`config.mk`:
```
export PLATFORM = asap7
export DESIGN_NAME = mux_serializer_flat
export DESIGN_NICKNAME = d
export VERILOG_FILES = /design/src/rtl/mux_pkg.sv /design/src/rtl/mux_serializer_if.sv /design/src/rtl/mux_n.sv /design/src/rtl/mux_serializer.sv /design/src/flat_wrapper.sv
export SDC_FILE = /design/constraint.sdc
export NUM_CORES = 1
export LEC_CHECK = 0
export ABC_AREA = 1
export BUFFER_PORTS_ARGS = -buffer_cell BUFx2_ASAP7_75t_R
export CAP_MARGIN = 20
export CORE_MARGIN = 1.5
export CORE_UTILIZATION = 50
export CORNER = BC
export CTS_CLUSTER_DIAMETER = 30
export DETAILED_ROUTE_END_ITERATION = 8
export GPL_TIMING_DRIVEN = 0
export PLACE_DENSITY = 0.74
export SYNTH_ARGS = -nofsm -noshare
export SYNTH_HDL_FRONTEND = slang
export SYNTH_SLANG_ARGS = --single-unit
```
`constraint.sdc`:
```
# times in ps, capacitances in fF
create_clock -name clk -period 250 [get_ports clk]
set_input_delay 0 -clock clk [delete_from_list [all_inputs] [get_ports clk]]
set_output_delay 0 -clock clk [all_outputs]
set_load 10 [all_outputs]
```
`src/rtl/mux_pkg.sv`:
```
// Shared types for the N-to-1 mux serializer: FSM state encoding and default width.
// No latency or backpressure; this package holds declarations only.
package mux_pkg;

    localparam int MUX_N = 8;

    typedef enum logic [1:0] {
        IDLE,
        SHIFT,
        PARITY
    } state_t;

endpackage

```
`src/rtl/mux_serializer_if.sv`:
```
// Parallel-in / serial-out bundle: master drives the word, slave (serializer) drives the stream.
// din_ready throttles the master; the serial side has no backpressure.
interface mux_serializer_if
    import mux_pkg::*;
#(
    parameter int N = MUX_N
);
    localparam int SELW = $clog2(N);

    logic [N-1:0]    din;
    logic            din_valid;
    logic            din_ready;
    logic [SELW-1:0] sel;
    logic            sout;
    logic            sout_valid;
    logic            frame_start;
    logic            frame_done;

    modport master (
        output din, din_valid,
        input  din_ready, sel, sout, sout_valid, frame_start, frame_done
    );

    modport slave (
        input  din, din_valid,
        output din_ready, sel, sout, sout_valid, frame_start, frame_done
    );

endinterface

```
`src/rtl/mux_n.sv`:
```
// Combinational N-to-1 bit mux; zero latency, no handshake.
// Select values beyond N-1 (non-power-of-two N) yield 0 rather than X.
module mux_n #(
    parameter int N    = 8,
    parameter int SELW = $clog2(N)
) (
    input  logic [N-1:0]    din,
    input  logic [SELW-1:0] sel,
    output logic            dout
);

    always_comb begin
        dout = 1'b0;
        if (32'(sel) < N) begin
            dout = din[sel];
        end
    end

endmodule

```
`src/rtl/mux_serializer.sv`:
```
// Serializes an N-bit word LSB first, exporting sel for an external lock-step mux; bit 0 appears one edge after transfer.
// din_ready is high only in IDLE and the final bit cycle; optional even-parity bit under PARITY_EN.
module mux_serializer
    import mux_pkg::*;
#(
    parameter int N = MUX_N
) (
    input  logic              clk,
    input  logic              rst_n,
    mux_serializer_if.slave   bus
);

    localparam int              SELW = $clog2(N);
    localparam logic [SELW-1:0] LAST = SELW'(N - 1);

    state_t          state_q, state_d;
    logic [SELW-1:0] cnt_q, cnt_d;
    logic [N-1:0]    word_q, word_d;
    logic            sout_q, sout_d;
    logic            sout_valid_q, sout_valid_d;
    logic            frame_start_q, frame_start_d;
    logic            frame_done_q, frame_done_d;

    logic            final_bit;
    logic            din_ready;
    logic            take;
    logic            mux_bit;

    // The cycle in which the last bit of the frame is on sout; a new word may land here.
    always_comb begin
`ifdef PARITY_EN
        final_bit = (state_q == PARITY);
`else
        final_bit = (state_q == SHIFT) && (cnt_q == LAST);
`endif
    end

    assign din_ready = (state_q == IDLE) || final_bit;
    assign take      = bus.din_valid && din_ready;

    always_comb begin
        state_d = state_q;
        cnt_d   = cnt_q;
        word_d  = word_q;

        unique case (state_q)
            IDLE: begin
                cnt_d = '0;
            end
            SHIFT: begin
                if (cnt_q != LAST) begin
                    cnt_d = cnt_q + 1'b1;
                end else begin
`ifdef PARITY_EN
                    state_d = PARITY;
`else
                    state_d = IDLE;
                    cnt_d   = '0;
`endif
                end
            end
`ifdef PARITY_EN
            PARITY: begin
                state_d = IDLE;
                cnt_d   = '0;
            end
`endif
            default: begin
                state_d = IDLE;
                cnt_d   = '0;
            end
        endcase

        // A transfer always restarts at bit 0, which also gives back-to-back frames with no gap.
        if (take) begin
            state_d = SHIFT;
            cnt_d   = '0;
            word_d  = bus.din;
        end
    end

    mux_n #(
        .N    (N),
        .SELW (SELW)
    ) u_mux_n (
        .din  (word_d),
        .sel  (cnt_d),
        .dout (mux_bit)
    );

    // Outputs are precomputed from the next state so they line up with sel after the edge.
    always_comb begin
        sout_d        = 1'b0;
        sout_valid_d  = (state_d != IDLE);
        frame_start_d = take;
        frame_done_d  = 1'b0;

        unique case (state_d)
            SHIFT:   sout_d = mux_bit;
            PARITY:  sout_d = ^word_d;
            default: sout_d = 1'b0;
        endcase

`ifdef PARITY_EN
        frame_done_d = (state_d == PARITY);
`else
        frame_done_d = (state_d == SHIFT) && (cnt_d == LAST);
`endif
    end

    always_ff @(posedge clk or negedge rst_n) begin
        if (!rst_n) begin
            state_q       <= IDLE;
            cnt_q         <= '0;
            word_q        <= '0;
            sout_q        <= 1'b0;
            sout_valid_q  <= 1'b0;
            frame_start_q <= 1'b0;
            frame_done_q  <= 1'b0;
        end else begin
            state_q       <= state_d;
            cnt_q         <= cnt_d;
            word_q        <= word_d;
            sout_q        <= sout_d;
            sout_valid_q  <= sout_valid_d;
            frame_start_q <= frame_start_d;
            frame_done_q  <= frame_done_d;
        end
    end

    assign bus.din_ready   = din_ready;
    assign bus.sel         = cnt_q;
    assign bus.sout        = sout_q;
    assign bus.sout_valid  = sout_valid_q;
    assign bus.frame_start = frame_start_q;
    assign bus.frame_done  = frame_done_q;

endmodule
```
`src/flat_wrapper.sv`:
```
// flat-port wrapper written by rule: the top's interface ports become plain ports
module mux_serializer_flat import mux_pkg::*;
#(
    parameter int N = MUX_N
)
  (clk, rst_n, bus_din, bus_din_valid, bus_din_ready, bus_sel, bus_sout, bus_sout_valid, bus_frame_start, bus_frame_done);
  mux_serializer_if #(.N(N)) bus_i ();
  input  logic clk;
  input  logic rst_n;
  input wire logic [$bits(bus_i.din)-1:0] bus_din;
  input wire logic [$bits(bus_i.din_valid)-1:0] bus_din_valid;
  output wire logic [$bits(bus_i.din_ready)-1:0] bus_din_ready;
  output wire logic [$bits(bus_i.sel)-1:0] bus_sel;
  output wire logic [$bits(bus_i.sout)-1:0] bus_sout;
  output wire logic [$bits(bus_i.sout_valid)-1:0] bus_sout_valid;
  output wire logic [$bits(bus_i.frame_start)-1:0] bus_frame_start;
  output wire logic [$bits(bus_i.frame_done)-1:0] bus_frame_done;
  assign bus_i.din = bus_din;
  assign bus_i.din_valid = bus_din_valid;
  assign bus_din_ready = bus_i.din_ready;
  assign bus_sel = bus_i.sel;
  assign bus_sout = bus_i.sout;
  assign bus_sout_valid = bus_i.sout_valid;
  assign bus_frame_start = bus_i.frame_start;
  assign bus_frame_done = bus_i.frame_done;
  mux_serializer #(.N(N)) u_core (.clk(clk), .rst_n(rst_n), .bus(bus_i));
endmodule
```
-- Word-level counts from Yosys, hierarchy flattened
Index checks and enable logic that the tools add are counted.
- register bits after elaboration: 17
- bits in latches: 0
- RAM bits: 0
- memory bits (read-only): 0
- bits of input ports: 11
- output and inout bits: 8
- word-level logic and storage cells: 32
- memories: 0
- add/subtract/negate cells: 1
- $mul: 0
- divide/modulo/power cells: 0
- magnitude comparators: 1
- equal/unequal tests: 6
- shift operators: 0
- multiplexer cells: 10
- bitwise gates (word level): 0
- reduce and logical (&&, ||, !) cells: 7
- operator list (cell ; count):
    3-bit two-way mux ; 3
    8-bit two-way mux ; 1
    8-bit parity ; 1
    3-bit == test, second input constant ; 2
    2-bit by 1-bit == test with 1-bit output, second input constant ; 2
    3-bit by 4-bit less-than comparator with 1-bit output, second input constant ; 1
    2-bit two-way mux ; 2
    2-bit case mux with 2 select lines ; 1
    3-bit by 1-bit adder with 3-bit output, second input constant ; 1
    1-bit binary-select mux with 3-bit select ; 1
    1-bit logical AND ; 3
    3-bit != test, second input constant ; 1
    2-bit == test, second input constant ; 1
    2-bit logical NOT ; 1
    1-bit case mux with 2 select lines ; 1
    2-bit nonzero test ; 1
    1-bit logical OR ; 1
    1-bit two-way mux ; 1

-- Depth between registers and ports, before layout
Gate-level depths: netlist of the first run.
- depth after elaboration: 8
- depth in mapped cells: 10
- gate-level depth less buffers: 8

-- By module
From an unflattened synthesis of the first run, not the netlist that was laid out.
- cell total of the unflattened synthesis: 88
- area, all modules: 12.028 µm²
- modules (own cells, without submodules) (module ; times used ; cells an instance ; area an instance (µm²) ; sequential area each (µm²)):
    mux_serializer ; 1 ; 69 ; 10.148 ; 5.686
    mux_n ; 1 ; 19 ; 1.881 ; 0.000

-- Worst setup path before layout of the first run
Ideal clock, no wire load.
- path kind: register to register
- start: register u_core.cnt_q[1], in the netlist u_core.bus.sel[1]
- end: register u_core.sout_q, in the netlist u_core.bus.sout
- library setup time: 15.1 ps
- arrival time: 194.9 ps
- required time: 234.9 ps
- path slack: 39.9 ps
- cell stages (with the launch flop): 7
- path buffers: 0
- period minus slack after synthesis: 210.1 ps
- cell sequence: DFFASRHQNx1 -> INVx2 -> NAND2x2 -> OAI21x1 -> AO21x1 -> OAI21x1 -> AOI21x1
- word-level cells in the longest chain between the ends: 8
- elaborated cells between the ends (all ways): 19
- those cells by class: add/sub: 1; eq/ne: 4; mux: 10; reduce/logical: 4
- ends and longest elaborated chain (element ; line ; RTL):
    start: declaration ; mux_serializer.sv:17 ; logic [SELW-1:0] cnt_q, cnt_d;
    start signal: assignment ; mux_serializer.sv:122 ; cnt_q <= cnt_d;
    3-bit == test (*) ; mux_serializer.sv:34 ; final_bit = (state_q == SHIFT) && (cnt_q == LAST);
    1-bit logical AND (*) ; mux_serializer.sv:34 ;
    1-bit logical OR (*) ; mux_serializer.sv:38 ; assign din_ready = (state_q == IDLE) || final_bit;
    net bus_din_ready ; flat_wrapper.sv:12 ; output wire logic [$bits(bus_i.din_ready)-1:0] bus_din_ready;
    1-bit logical AND (*) ; mux_serializer.sv:39 ; assign take = bus.din_valid && din_ready;
    8-bit two-way mux / 3-bit two-way mux (equally long branches) ; mux_serializer.sv:75 ; if (take) begin
    1-bit binary-select mux with 3-bit select ; mux_n.sv:15 ; dout = din[sel];
    1-bit two-way mux (not written as such) ; mux_n.sv:15 ;
    1-bit case mux with 2 select lines (*) ; mux_serializer.sv:98 ; unique case (state_d)
    net u_core.sout_d ; mux_serializer.sv:19 ; logic sout_q, sout_d;
    end signal: assignment ; mux_serializer.sv:124 ; sout_q <= sout_d;
    end: declaration ; mux_serializer.sv:19 ;
The timed path passes the listed nets; every way through them passes the cells marked *. The select of a mux whose other input is x is not followed.

-- Worst setup path after layout of the first run
- start: register u_core.cnt_q[0], in the netlist u_core.bus.sel[0]
- end: register u_core.sout_q, in the netlist u_core.bus.sout
- word-level cells in the longest chain between the ends: 8
- elaborated cells between the ends (all ways): 19
- those cells by class: add/sub: 1; eq/ne: 4; mux: 10; reduce/logical: 4
- ends and longest elaborated chain (element ; line ; RTL):
    3-bit == test (*) ; mux_serializer.sv:34 ;
    1-bit logical AND (*) ; mux_serializer.sv:34 ;
    1-bit logical OR (*) ; mux_serializer.sv:38 ;
    1-bit logical AND (*) ; mux_serializer.sv:39 ;
    net u_core.frame_start_d ; mux_serializer.sv:21 ; logic frame_start_q, frame_start_d;
    8-bit two-way mux / 3-bit two-way mux (equally long branches) ; mux_serializer.sv:75 ;
    1-bit binary-select mux with 3-bit select ; mux_n.sv:15 ;
    1-bit two-way mux (not written as such) ; mux_n.sv:15 ;
    1-bit case mux with 2 select lines (*) ; mux_serializer.sv:98 ;
    net u_core.sout_d ; mux_serializer.sv:19 ;
Marked as above.

==> results of run 1 <==
-- critical path, stage by stage (launching register included) --
cell and delay, ps:
DFFASRHQNx1 58, NOR2x1 16, AOI21x1 12, BUFx6f 21
NOR2x2 17, BUFx12f 18, NOR2x2 8, OAI21x1 8
AOI21x1 11, OAI21x1 9, AOI21x1 9
-- metrics by stage --
stage	util, %	power (mW)	worst slack (ps)	area (sq um)
4_1_cts	74.0	0.680	44.1	18.6
6_report	74.0	0.676	44.2	18.6
3_5_place_dp	65.9	0.609	48.1	16.6
2_1_floorplan	-	0.553	39.9	14.3
3_3_place_gp	65.9	0.606	49.5	16.6
5_1_grt	74.0	0.700	37.9	18.6
-- layer usage --
layer | vias up | GRT usage [%] | routed length, um
M1 | 385 | - | -
M2 | 489 | 9.09 | 83
M3 | 33 | 8.60 | 111
M4 | 9 | 1.45 | 17
M5 | 0 | 1.91 | 9
M6 | 0 | 0 | 0
M7 | - | 0 | 0
-- layout make-up --
type | count | area, sq um
Fill cell | 143 | 6.55
Multi-Input combinational cell | 50 | 5.83
Sequential cell | 15 | 5.69
Timing Repair Buffer | 41 | 2.99
Inverter | 20 | 1.59
Tap cell | 36 | 1.05
Tie cell | 15 | 0.656
Buffer | 3 | 0.554
Clock buffer | 4 | 0.292
-- Yosys cell counts --
master,instances
AND3x1,1
NOR2x2,3
NOR3x1,8
BUFx6f,2
NOR2x1,5
INVx8,1
AOI21x1,11
NAND2x2,1
NAND2x1,1
OAI21x1,11
AO21x1,9
INVx4,1
INVx3,1
BUFx12f,1
DFFASRHQNx1,15
INVx2,2
INVx1,14
TIEHIx1,1
CKINVDCx20,1
-- flip-flops by register name, summed over array words and instances, names as in the netlist --
register	flops
u_core.bus.sel	3
u_core.bus.sout_valid	1
u_core.bus.sout	1
u_core.bus.frame_done	1
u_core.bus.frame_start	1
u_core.word_q	8
-- how the worst max path moves through the flow --
stage,slack (ps),from,cells past startpoint,end
detailed placement,48,u_core.bus.sel[0],10,u_core.bus.sout
finish,44,u_core.bus.sel[0],10,u_core.bus.sout
floorplan,40,u_core.bus.sel[1],6,u_core.bus.sout
global route,38,u_core.bus.sel[0],10,u_core.bus.sout
global placement,50,u_core.bus.sel[0],10,u_core.bus.sout
CTS,44,u_core.bus.sel[0],10,u_core.bus.sout
-- kinds of logic (layout without fill, tap and decap cells) --
kind of cell | count (synthesis) | count (layout) | synth area share (%)
flip-flops | 15 | 15 | 41.5
other | 1 | 15 | 0.319
AO/OA/AOI/OAI | 31 | 31 | 24.5
buffers and inverters | 23 | 68 | 15.6
AND/OR/NAND/NOR | 19 | 19 | 18.1
-- repair_timing --
item | 4_1_cts | 5_1_grt
hold buffers | 24 | 0
setup endpoints to repair | 0 | 0
setup buffers | 0 | 0
hold endpoints to repair | 25 | 0
-- power breakdown --
| group | leakage [nW] | internal [mW] | switching, mW |
|---|---|---|---|
| clock | 0.174 | 0.0213 | 0.0286 |
| sequential | 1.73 | 0.152 | 0.0335 |
| combinational | 6.31 | 0.153 | 0.287 |
==> impl_results.md, run 1 <==
- Setup slack on the worst flop-to-flop path: 44 ps
- Final period utilization: 82.3%
- Final Setup Violations: 0
- CTS tree: built
- First-pass DRT Iterations: 2
- Initial Util: 54.4%
- Core ar.: 25.2 sq um
- Via/cell ratio: 4.98
- Post_cts resized: 0
- WL per Instance: 1.21 um
- Final Hold Viols: 0
- Power per standard cell area: 36,200 nW/um^2
- Clk sink count: 15
- Setup total negative slack: 0 ps
- Post-DP HPWL: 169 um
- Least-Margin Pin Slew: 48.4 ps
- Largest net degree at the start of global routing: 16
- WP data arrival: 224 ps
- # DRC: 0
- Synth area leaders: DFFASRHQNx1 41%, AOI21x1 9.4%, NOR3x1 9.4%, OAI21x1 9.4%, AO21x1 5.7%
- Minimum clock period: 206 ps
- N_diodes: 0
- Die area: 67.8 sq um
- Lkg Pwr: 8.20 nW
- Worst endpoint required time: 268 ps
- Number of distinct library cells after synthesis: 19
- Final Skew: 2.24 ps
- GRT Total Usage: 4.31%
- Critical Path Source Type: register
- Area Overhead vs Synth: 36.1%
- Hold_sp: bus_din_valid
- GP Congestion: 0.479
- CTS root buffer: BUFx2
- Clock transition at path regs: 20 ps
- Hold path depth: 4
- FP Rows: 18
- Most frequent cells in the layout: 45 x BUFx2, 15 x DFFASRHQNx1, 15 x TIEHIx1
- Share of the synthesized area in the top cell type: 41.5%
- Total clock buffers created by CTS: 3
- Final slew viol count: 0
- Via Count: 916
- Crit-path max FO: 10
- Antenna-violating nets left: 0
- Die height: 8.24 um
- Netlist area before placement: 13.7 sq um
- Crit Path Category: reg -> reg
- Share of cells above drive strength 1: 39.2%
- PortBufs: 17
- Final nets: 160
- VDD IR max: 0.0164 V
- Post-Syn Instances: 89
- Clock Latency Late Sink: 31 ps
- HP Class: in -> reg
- Post-synthesis sequential area ratio: 41.5%
- Synth Area per Inst: 0.154 sq um
- Crit path capture type: register
- Fin cells: 184
- #FFs+latches synth: 15
- H-tree levels: 1
- Via count of the first global-routing pass: 942
- RSZ-0062 raised after global routing: false
- Grt ovf: 0
- Hold path endpoint: u_core.bus.sout_valid
- RR Endpoint: u_core.bus.sout
- Max-cap violations: 0
- WL final: 222 um
- Largest area contributor in the netlist: DFFASRHQNx1
- Slew headroom: 84.9%
- WHS: 1.43 ps
- Global-route wire length before repair: 379 um
- Clock buffer depth: 2
- R2R depth: 10
- Commonest non-fill, non-tap cell in the layout: BUFx2
- Inst Count DP: 156
- Outcome: complete, no violations
- Die Width: 8.24 um
- Max Freq: 4860 MHz
- I/O Pins: 19
- DRT iter0 DRCs: 8
- Crit Reg-Reg Startpoint: u_core.bus.sel[0]
- Synth Warn #: 1
(Power assumes the default switching activity.)
==> run 2: changes to the inputs <==
- CORE_UTILIZATION: 50 -> 49
- PLACE_DENSITY: 0.74 -> 0.75
- clock period: 250 -> 170 ps (I/O delays scaled with it)
==> impl_results.md, run 2 (synthesis results as in run 1) <==
- WP data arrival: 195 ps (was 224 ps)
- Design area: 19.2 sq um (was 18.6 sq um)
- Crit path capture type: register (unchanged)
- Share of cells above drive strength 1: 41.3% (was 39.2%)
- Setup total negative slack: -6.27 ps (was 0 ps)
- Clk sink count: 15 (unchanged)
- WL per Instance: 1.24 um (was 1.21 um)
- HP Class: in -> reg (unchanged)
- Total clock buffers created by CTS: 3 (unchanged)
- Post-DP HPWL: 174 um (was 169 um)
- Final period utilization: 103% (was 82.3%)
- WL final: 233 um (was 222 um)
- Max Freq: 5690 MHz (was 4860 MHz)
- Final nets: 162 (was 160)
- Most frequent cells in the layout: 39 x BUFx2, 15 x DFFASRHQNx1, 15 x TIEHIx1 (was 45 x BUFx2, 15 x DFFASRHQNx1, 15 x TIEHIx1)
- Setup ws final: -5.79 ps (was 44.2 ps)
- Largest Register: u_core.word_q (unchanged)
- Least-Margin Pin Slew: 47.9 ps (was 48.4 ps)
- Max reg flops: 8 (unchanged)
- Final Hold Viols: 0 (unchanged)
- Core ar.: 26.9 sq um (was 25.2 sq um)
- Power per standard cell area: 55,000 nW/um^2 (was 36,200 nW/um^2)
- H-tree levels: 1 (unchanged)
- First-pass DRT Iterations: 2 (unchanged)
- Crit-path max FO: 6 (was 10)
- CTS tree: built (unchanged)
- End-of-flow core utilization: 71.5% (was 74.0%)
- Die area: 68.7 sq um (was 67.8 sq um)
- Area Overhead vs Synth: 40.1% (was 36.1%)
- Minimum clock period: 176 ps (was 206 ps)
- FP Rows: 19 (was 18)
- Final slew viol count: 0 (unchanged)
- Crit Path Category: reg -> reg (unchanged)
- Worst endpoint required time: 189 ps (was 268 ps)
- Switching part of the total: 49.8% (was 51.7%)
- Placed cell area: 16.7 sq um (was 16.6 sq um)
- # DRC: 0 (unchanged)
- Outcome: finished, violations left (was complete, no violations)
- Commonest non-fill, non-tap cell in the layout: BUFx2 (unchanged)
- Grt ovf: 0 (unchanged)
- Slew headroom: 85.0% (was 84.9%)
- Final Setup Violations: 2 (was 0)
- DRT iter0 DRCs: 22 (was 8)
- Via count of the first global-routing pass: 967 (was 942)
- Part of the power in combinational logic: 65.1% (was 65.2%)
- Clk pwr share: 10.4% (was 7.4%)
- Clock buffer depth: 2 (unchanged)
- Via Count: 924 (was 916)
- Largest net degree at the start of global routing: 16 (unchanged)
- Seq pwr share: 24.5% (was 27.4%)
- Clock Latency Late Sink: 32 ps (was 31 ps)
- Antenna-violating nets left: 0 (unchanged)
- Die height: 8.29 um (was 8.24 um)
- Max-cap violations: 0 (unchanged)
- Via/cell ratio: 4.91 (was 4.98)
- Clock transition at path regs: 22 ps (was 20 ps)
- Global-route wire length before repair: 410 um (was 379 um)
- GRT Total Usage: 4.62% (was 4.31%)
- Critical Path Source Type: register (unchanged)
- Final Skew: 2.74 ps (was 2.24 ps)
- GP Congestion: 0.467 (was 0.479)
- Failing checks: setup timing
- P_sw: 0.526 mW (was 0.349 mW)
- Lkg Pwr: 8.84 nW (was 8.20 nW)
- PortBufs: 17 (unchanged)
- CTS root buffer: BUFx2 (unchanged)
- Internal power: 0.530 mW (was 0.326 mW)
- RSZ-0062 raised after global routing: true (was false)
- VDD IR max: 0.0262 V (was 0.0164 V)
- Die Width: 8.29 um (was 8.24 um)
- N_diodes: 0 (unchanged)
- I/O Pins: 19 (unchanged)
- Initial Util: 51.0% (was 54.4%)
==> run 2: metal layers <==
layer	share of wire (%)	global-route usage [%]	wire length, um
M2	36	8.80	83
M5	6.0	2.01	14
M7	0	0	0
M3	52	10.1	121
M4	6.0	1.44	14
M6	0	0	0
==> run 2: final timing paths <==
path	startpoint	end	slack [ps]	depth (start not counted)
max in group asynchronous	rst_n	u_core.bus.sout	153	4
worst min-delay path	bus_din[7]	u_core.word_q[7]	3	4
worst max register to register	u_core.bus.sel[1]	u_core.bus.sout	-6	8
worst min register to register	u_core.word_q[0]	u_core.word_q[0]	49	2
worst max-delay path	u_core.bus.sel[1]	u_core.bus.sout	-6	8
min in group asynchronous	rst_n	u_core.word_q[6]	3	4
==> run 2: power groups by stage <==
stage	Clock [mW]	Sequential, mW	Combinational (mW)
floorplan	0	0.275	0.542
global placement	0	0.277	0.616
detailed placement	0	0.279	0.621
CTS	0.109	0.259	0.693
global route	0.113	0.261	0.718
finish	0.109	0.259	0.688
==> run 2: through the flow <==
step / setup slack, ps / total power, mW / hold slack (ps) / instances
after floorplan: -30.7 / 0.817 / -16.9 / 103
after global placement: -30.0 / 0.893 / 5.22 / 158
after detailed placement: -32.6 / 0.900 / 5.40 / 158
after CTS: -5.40 / 1.06 / 3.02 / 188
after global routing: -10.8 / 1.09 / 3.05 / 188
final: -5.79 / 1.06 / 2.82 / 188
==> run 2: worst max-delay path, cell delays in order (launching register included) <==
cell	delay, ps
DFFASRHQNx1	48
BUFx3	18
INVx3	7
NAND2x2	11
OAI21x1	20
AO21x2	32
INVx8	7
OAI21x1	9
AOI21x1	8
==> run 2: layout make-up <==
cell class              count  area (sq um)
plain buffers               3         0.554
fillers                   142          7.67
flip-flops and latches     15          5.69
repair buffers             43          3.27
inverters                  20          1.63
clock buffers               4         0.452
multi-input cells          50          5.85
well taps                  38          1.11
tie cells                  15         0.656
==> run 2: repair_timing <==
action                                  in CTS  in global routing
endpoints found under the setup margin       3                  2
hold buffers                                20                  0
setup buffers                                6                  0
hold endpoints to repair                    25                  0
pin swaps                                    7                  1
resized for setup                            3                  0
==> run 3: changes to the inputs <==
- BUFFER_PORTS_ARGS: -buffer_cell BUFx2_ASAP7_75t_R -> -buffer_cell BUFx3_ASAP7_75t_R
- CORE_UTILIZATION: 49 -> 50
- PLACE_DENSITY: 0.75 -> 0.74
- clock period: 170 -> 219 ps (I/O delays scaled with it)
==> impl_results.md, run 3 (synthesis results as in run 1) <==
- Grt ovf: 0 (unchanged)
- Worst endpoint required time: 237 ps (was 189 ps)
- N_diodes: 0 (unchanged)
- Crit Path Category: reg -> reg (unchanged)
- Total clock buffers created by CTS: 3 (unchanged)
- GR Layer Usage M4: 1.69% (was 1.44%)
- Final Skew: 2.50 ps (was 2.74 ps)
- WL final: 228 um (was 233 um)
- Final period utilization: 93.4% (was 103%)
- CTS tree: built (unchanged)
- Clock Latency Late Sink: 32 ps (about the same)
- Seq pwr share: 26.9% (was 24.5%)
- CP delay by family, top: flip-flops (was compound AO/OA/AOI/OAI gates)
- Commonest non-fill, non-tap cell in the layout: BUFx2 (unchanged)
- M2 Resource Use GR: 9.35% (was 8.80%)
- Core ar.: 25.2 sq um (was 26.9 sq um)
- Most frequent cells in the layout: 28 x BUFx2, 17 x BUFx3, 15 x DFFASRHQNx1, 15 x TIEHIx1, 14 x INVx1 (was 39 x BUFx2, 15 x DFFASRHQNx1, 15 x TIEHIx1)
- Clock buffer depth: 2 (unchanged)
- RSZ-0062 raised after global routing: false (was true)
- Clk pwr share: 7.4% (was 10.4%)
- Via Count: 925 (was 924)
- Clock transition at path regs: 20 ps (was 22 ps)
- HP Class: in -> reg (unchanged)
- Final slew viol count: 0 (unchanged)
- Crit Reg-Reg Startpoint: u_core.bus.sel[0] (was u_core.bus.sel[1])
- Initial Util: 54.4% (was 51.0%)
- Most frequent CP cell: AOI21x1 (was OAI21x1)
- Die Width: 8.24 um (was 8.29 um)
- GP Congestion: 0.475 (was 0.467)
- Final nets: 160 (was 162)
- Critical Path Source Type: register (unchanged)
- R2R depth: 10 (was 8)
- I/O Pins: 19 (unchanged)
- Area Overhead vs Synth: 37.9% (was 40.1%)
- Global-route wire length before repair: 393 um (was 410 um)
- Die area: 67.8 sq um (was 68.7 sq um)
- Hold path depth: 4 (unchanged)
- WP buf/inv: 2 (was 3)
- P_sw: 0.402 mW (was 0.526 mW)
- Switching part of the total: 51.1% (was 49.8%)
- Part of the power in combinational logic: 65.7% (was 65.1%)
- DRT iter0 DRCs: 29 (was 22)
- Slew headroom: 84.6% (was 85.0%)
- Max Freq: 4890 MHz (was 5690 MHz)
- Lkg Pwr: 8.61 nW (was 8.84 nW)
- Max-cap violations: 0 (unchanged)
- Die height: 8.24 um (was 8.29 um)
- Clk sink count: 15 (unchanged)
- Via count of the first global-routing pass: 914 (was 967)
- Via/cell ratio: 5.03 (was 4.91)
- Largest Register: u_core.word_q (unchanged)
- RR Endpoint: u_core.bus.sout (unchanged)
- Max reg flops: 8 (unchanged)
- Least-Margin Pin Slew: 49.2 ps (was 47.9 ps)
- First-pass DRT Iterations: 2 (unchanged)
- Post-DP HPWL: 165 um (was 174 um)
- WL per Instance: 1.24 um (about the same)
- PortBufs: 17 (unchanged)
- H-tree levels: 1 (unchanged)
- # DRC: 0 (unchanged)
- GRT M3 Usage: 8.79% (was 10.1%)
- Worst path max stage delay: 58 ps (was 48 ps)
- Post_cts resized: 0 (was 3)
- Internal power: 0.384 mW (was 0.530 mW)
- Largest net degree at the start of global routing: 16 (unchanged)
- Hold_sp: bus_din_valid (was bus_din[7])
- Share of cells above drive strength 1: 39.2% (was 41.3%)
- Minimum clock period: 204 ps (was 176 ps)
- End-of-flow core utilization: 75.0% (was 71.5%)
- Crit path capture type: register (unchanged)
- Setup total negative slack: 0 ps (was -6.27 ps)
- Setup slack on the worst flop-to-flop path: 15 ps (was -6 ps)
- GRT Total Usage: 4.50% (was 4.62%)
- Final Setup Violations: 0 (was 2)
- Final Hold Viols: 0 (unchanged)
- WP data arrival: 223 ps (was 195 ps)
- CTS root buffer: BUFx2 (unchanged)
- GR peak layer: M2 (was M3)
- Hold path endpoint: u_core.bus.sout_valid (was u_core.word_q[7])
- CP max stage cell: DFFASRHQNx1 (unchanged)
- Outcome: complete, no violations (was finished, violations left)
- FP Rows: 18 (was 19)
- VDD IR max: 0.0208 V (was 0.0262 V)
- Critical path cell sequence: NOR2x1 -> AOI21x1 -> BUFx6f -> NOR2x2 -> BUFx12f -> NOR2x2 -> OAI21x1 -> AOI21x1 -> OAI21x1 -> AOI21x1 (was BUFx3 -> INVx3 -> NAND2x2 -> OAI21x1 -> AO21x2 -> INVx8 -> OAI21x1 -> AOI21x1)
- Crit-path max FO: 10 (was 6)
- Antenna-violating nets left: 0 (unchanged)
- Power per standard cell area: 41,600 nW/um^2 (was 55,000 nW/um^2)
-- run 3: cell count changes in the layout (fill, tap and decap cells not counted), sizes merged --
cell,delta
BUF,-2
-- run 3: worst max path at each step --
stage                       to  slack, ps  cells past startpoint               from
6_report       u_core.bus.sout         15                     10  u_core.bus.sel[0]
5_1_grt        u_core.bus.sout          7                     10  u_core.bus.sel[0]
4_1_cts        u_core.bus.sout         14                     10  u_core.bus.sel[0]
3_5_place_dp   u_core.bus.sout         19                     10  u_core.bus.sel[0]
3_3_place_gp   u_core.bus.sout         19                     10  u_core.bus.sel[0]
2_1_floorplan  u_core.bus.sout          9                      6  u_core.bus.sel[1]
-- run 3: metal layers --
metal | vias up | wire length (um)
M7 | - | 0
M6 | 0 | 0
M5 | 0 | 12
M4 | 9 | 20
M3 | 32 | 113
M2 | 499 | 82
M1 | 385 | -
-- run 3: what timing repair did --
item,4_1_cts,5_1_grt
setup buffers,0,0
hold buffers,24,0
hold endpoints to repair,25,0
-- run 3: area by class of cell --
type | count | area (sq um)
multi-input cells | 50 | 5.83
fillers | 148 | 6.30
plain buffers | 3 | 0.554
repair buffers | 41 | 3.24
tie cells | 15 | 0.656
flip-flops and latches | 15 | 5.69
inverters | 20 | 1.59
clock buffers | 4 | 0.292
well taps | 36 | 1.05
-- run 3: worst reg2reg max path, stage by stage (launching register included) --
cell         delay, ps
DFFASRHQNx1         58
NOR2x1              17
AOI21x1             12
BUFx6f              21
NOR2x2              18
BUFx12f             18
NOR2x2               9
OAI21x1              8
AOI21x1             11
OAI21x1              9
AOI21x1              9
-- run 3: per-stage QoR --
step	setup WS (ps)	hold WS [ps]	cell area [sq um]	total power [mW]	std cells
after floorplan	8.95	-16.9	14.3	0.631	103
after global placement	18.5	4.22	16.9	0.704	156
after detailed placement	18.8	4.15	16.9	0.706	156
after CTS	14.4	0.677	18.9	0.788	184
after global routing	6.95	1.60	18.9	0.814	184
final	14.5	1.14	18.9	0.786	184
-- run 3: power by group through the flow --
stage	combinational [mW]	sequential, mW	clock [mW]
2_1_floorplan	0.419	0.212	0
3_3_place_gp	0.490	0.214	0
3_5_place_dp	0.491	0.215	0
4_1_cts	0.518	0.212	0.0579
5_1_grt	0.538	0.214	0.0614
6_report	0.516	0.212	0.0581
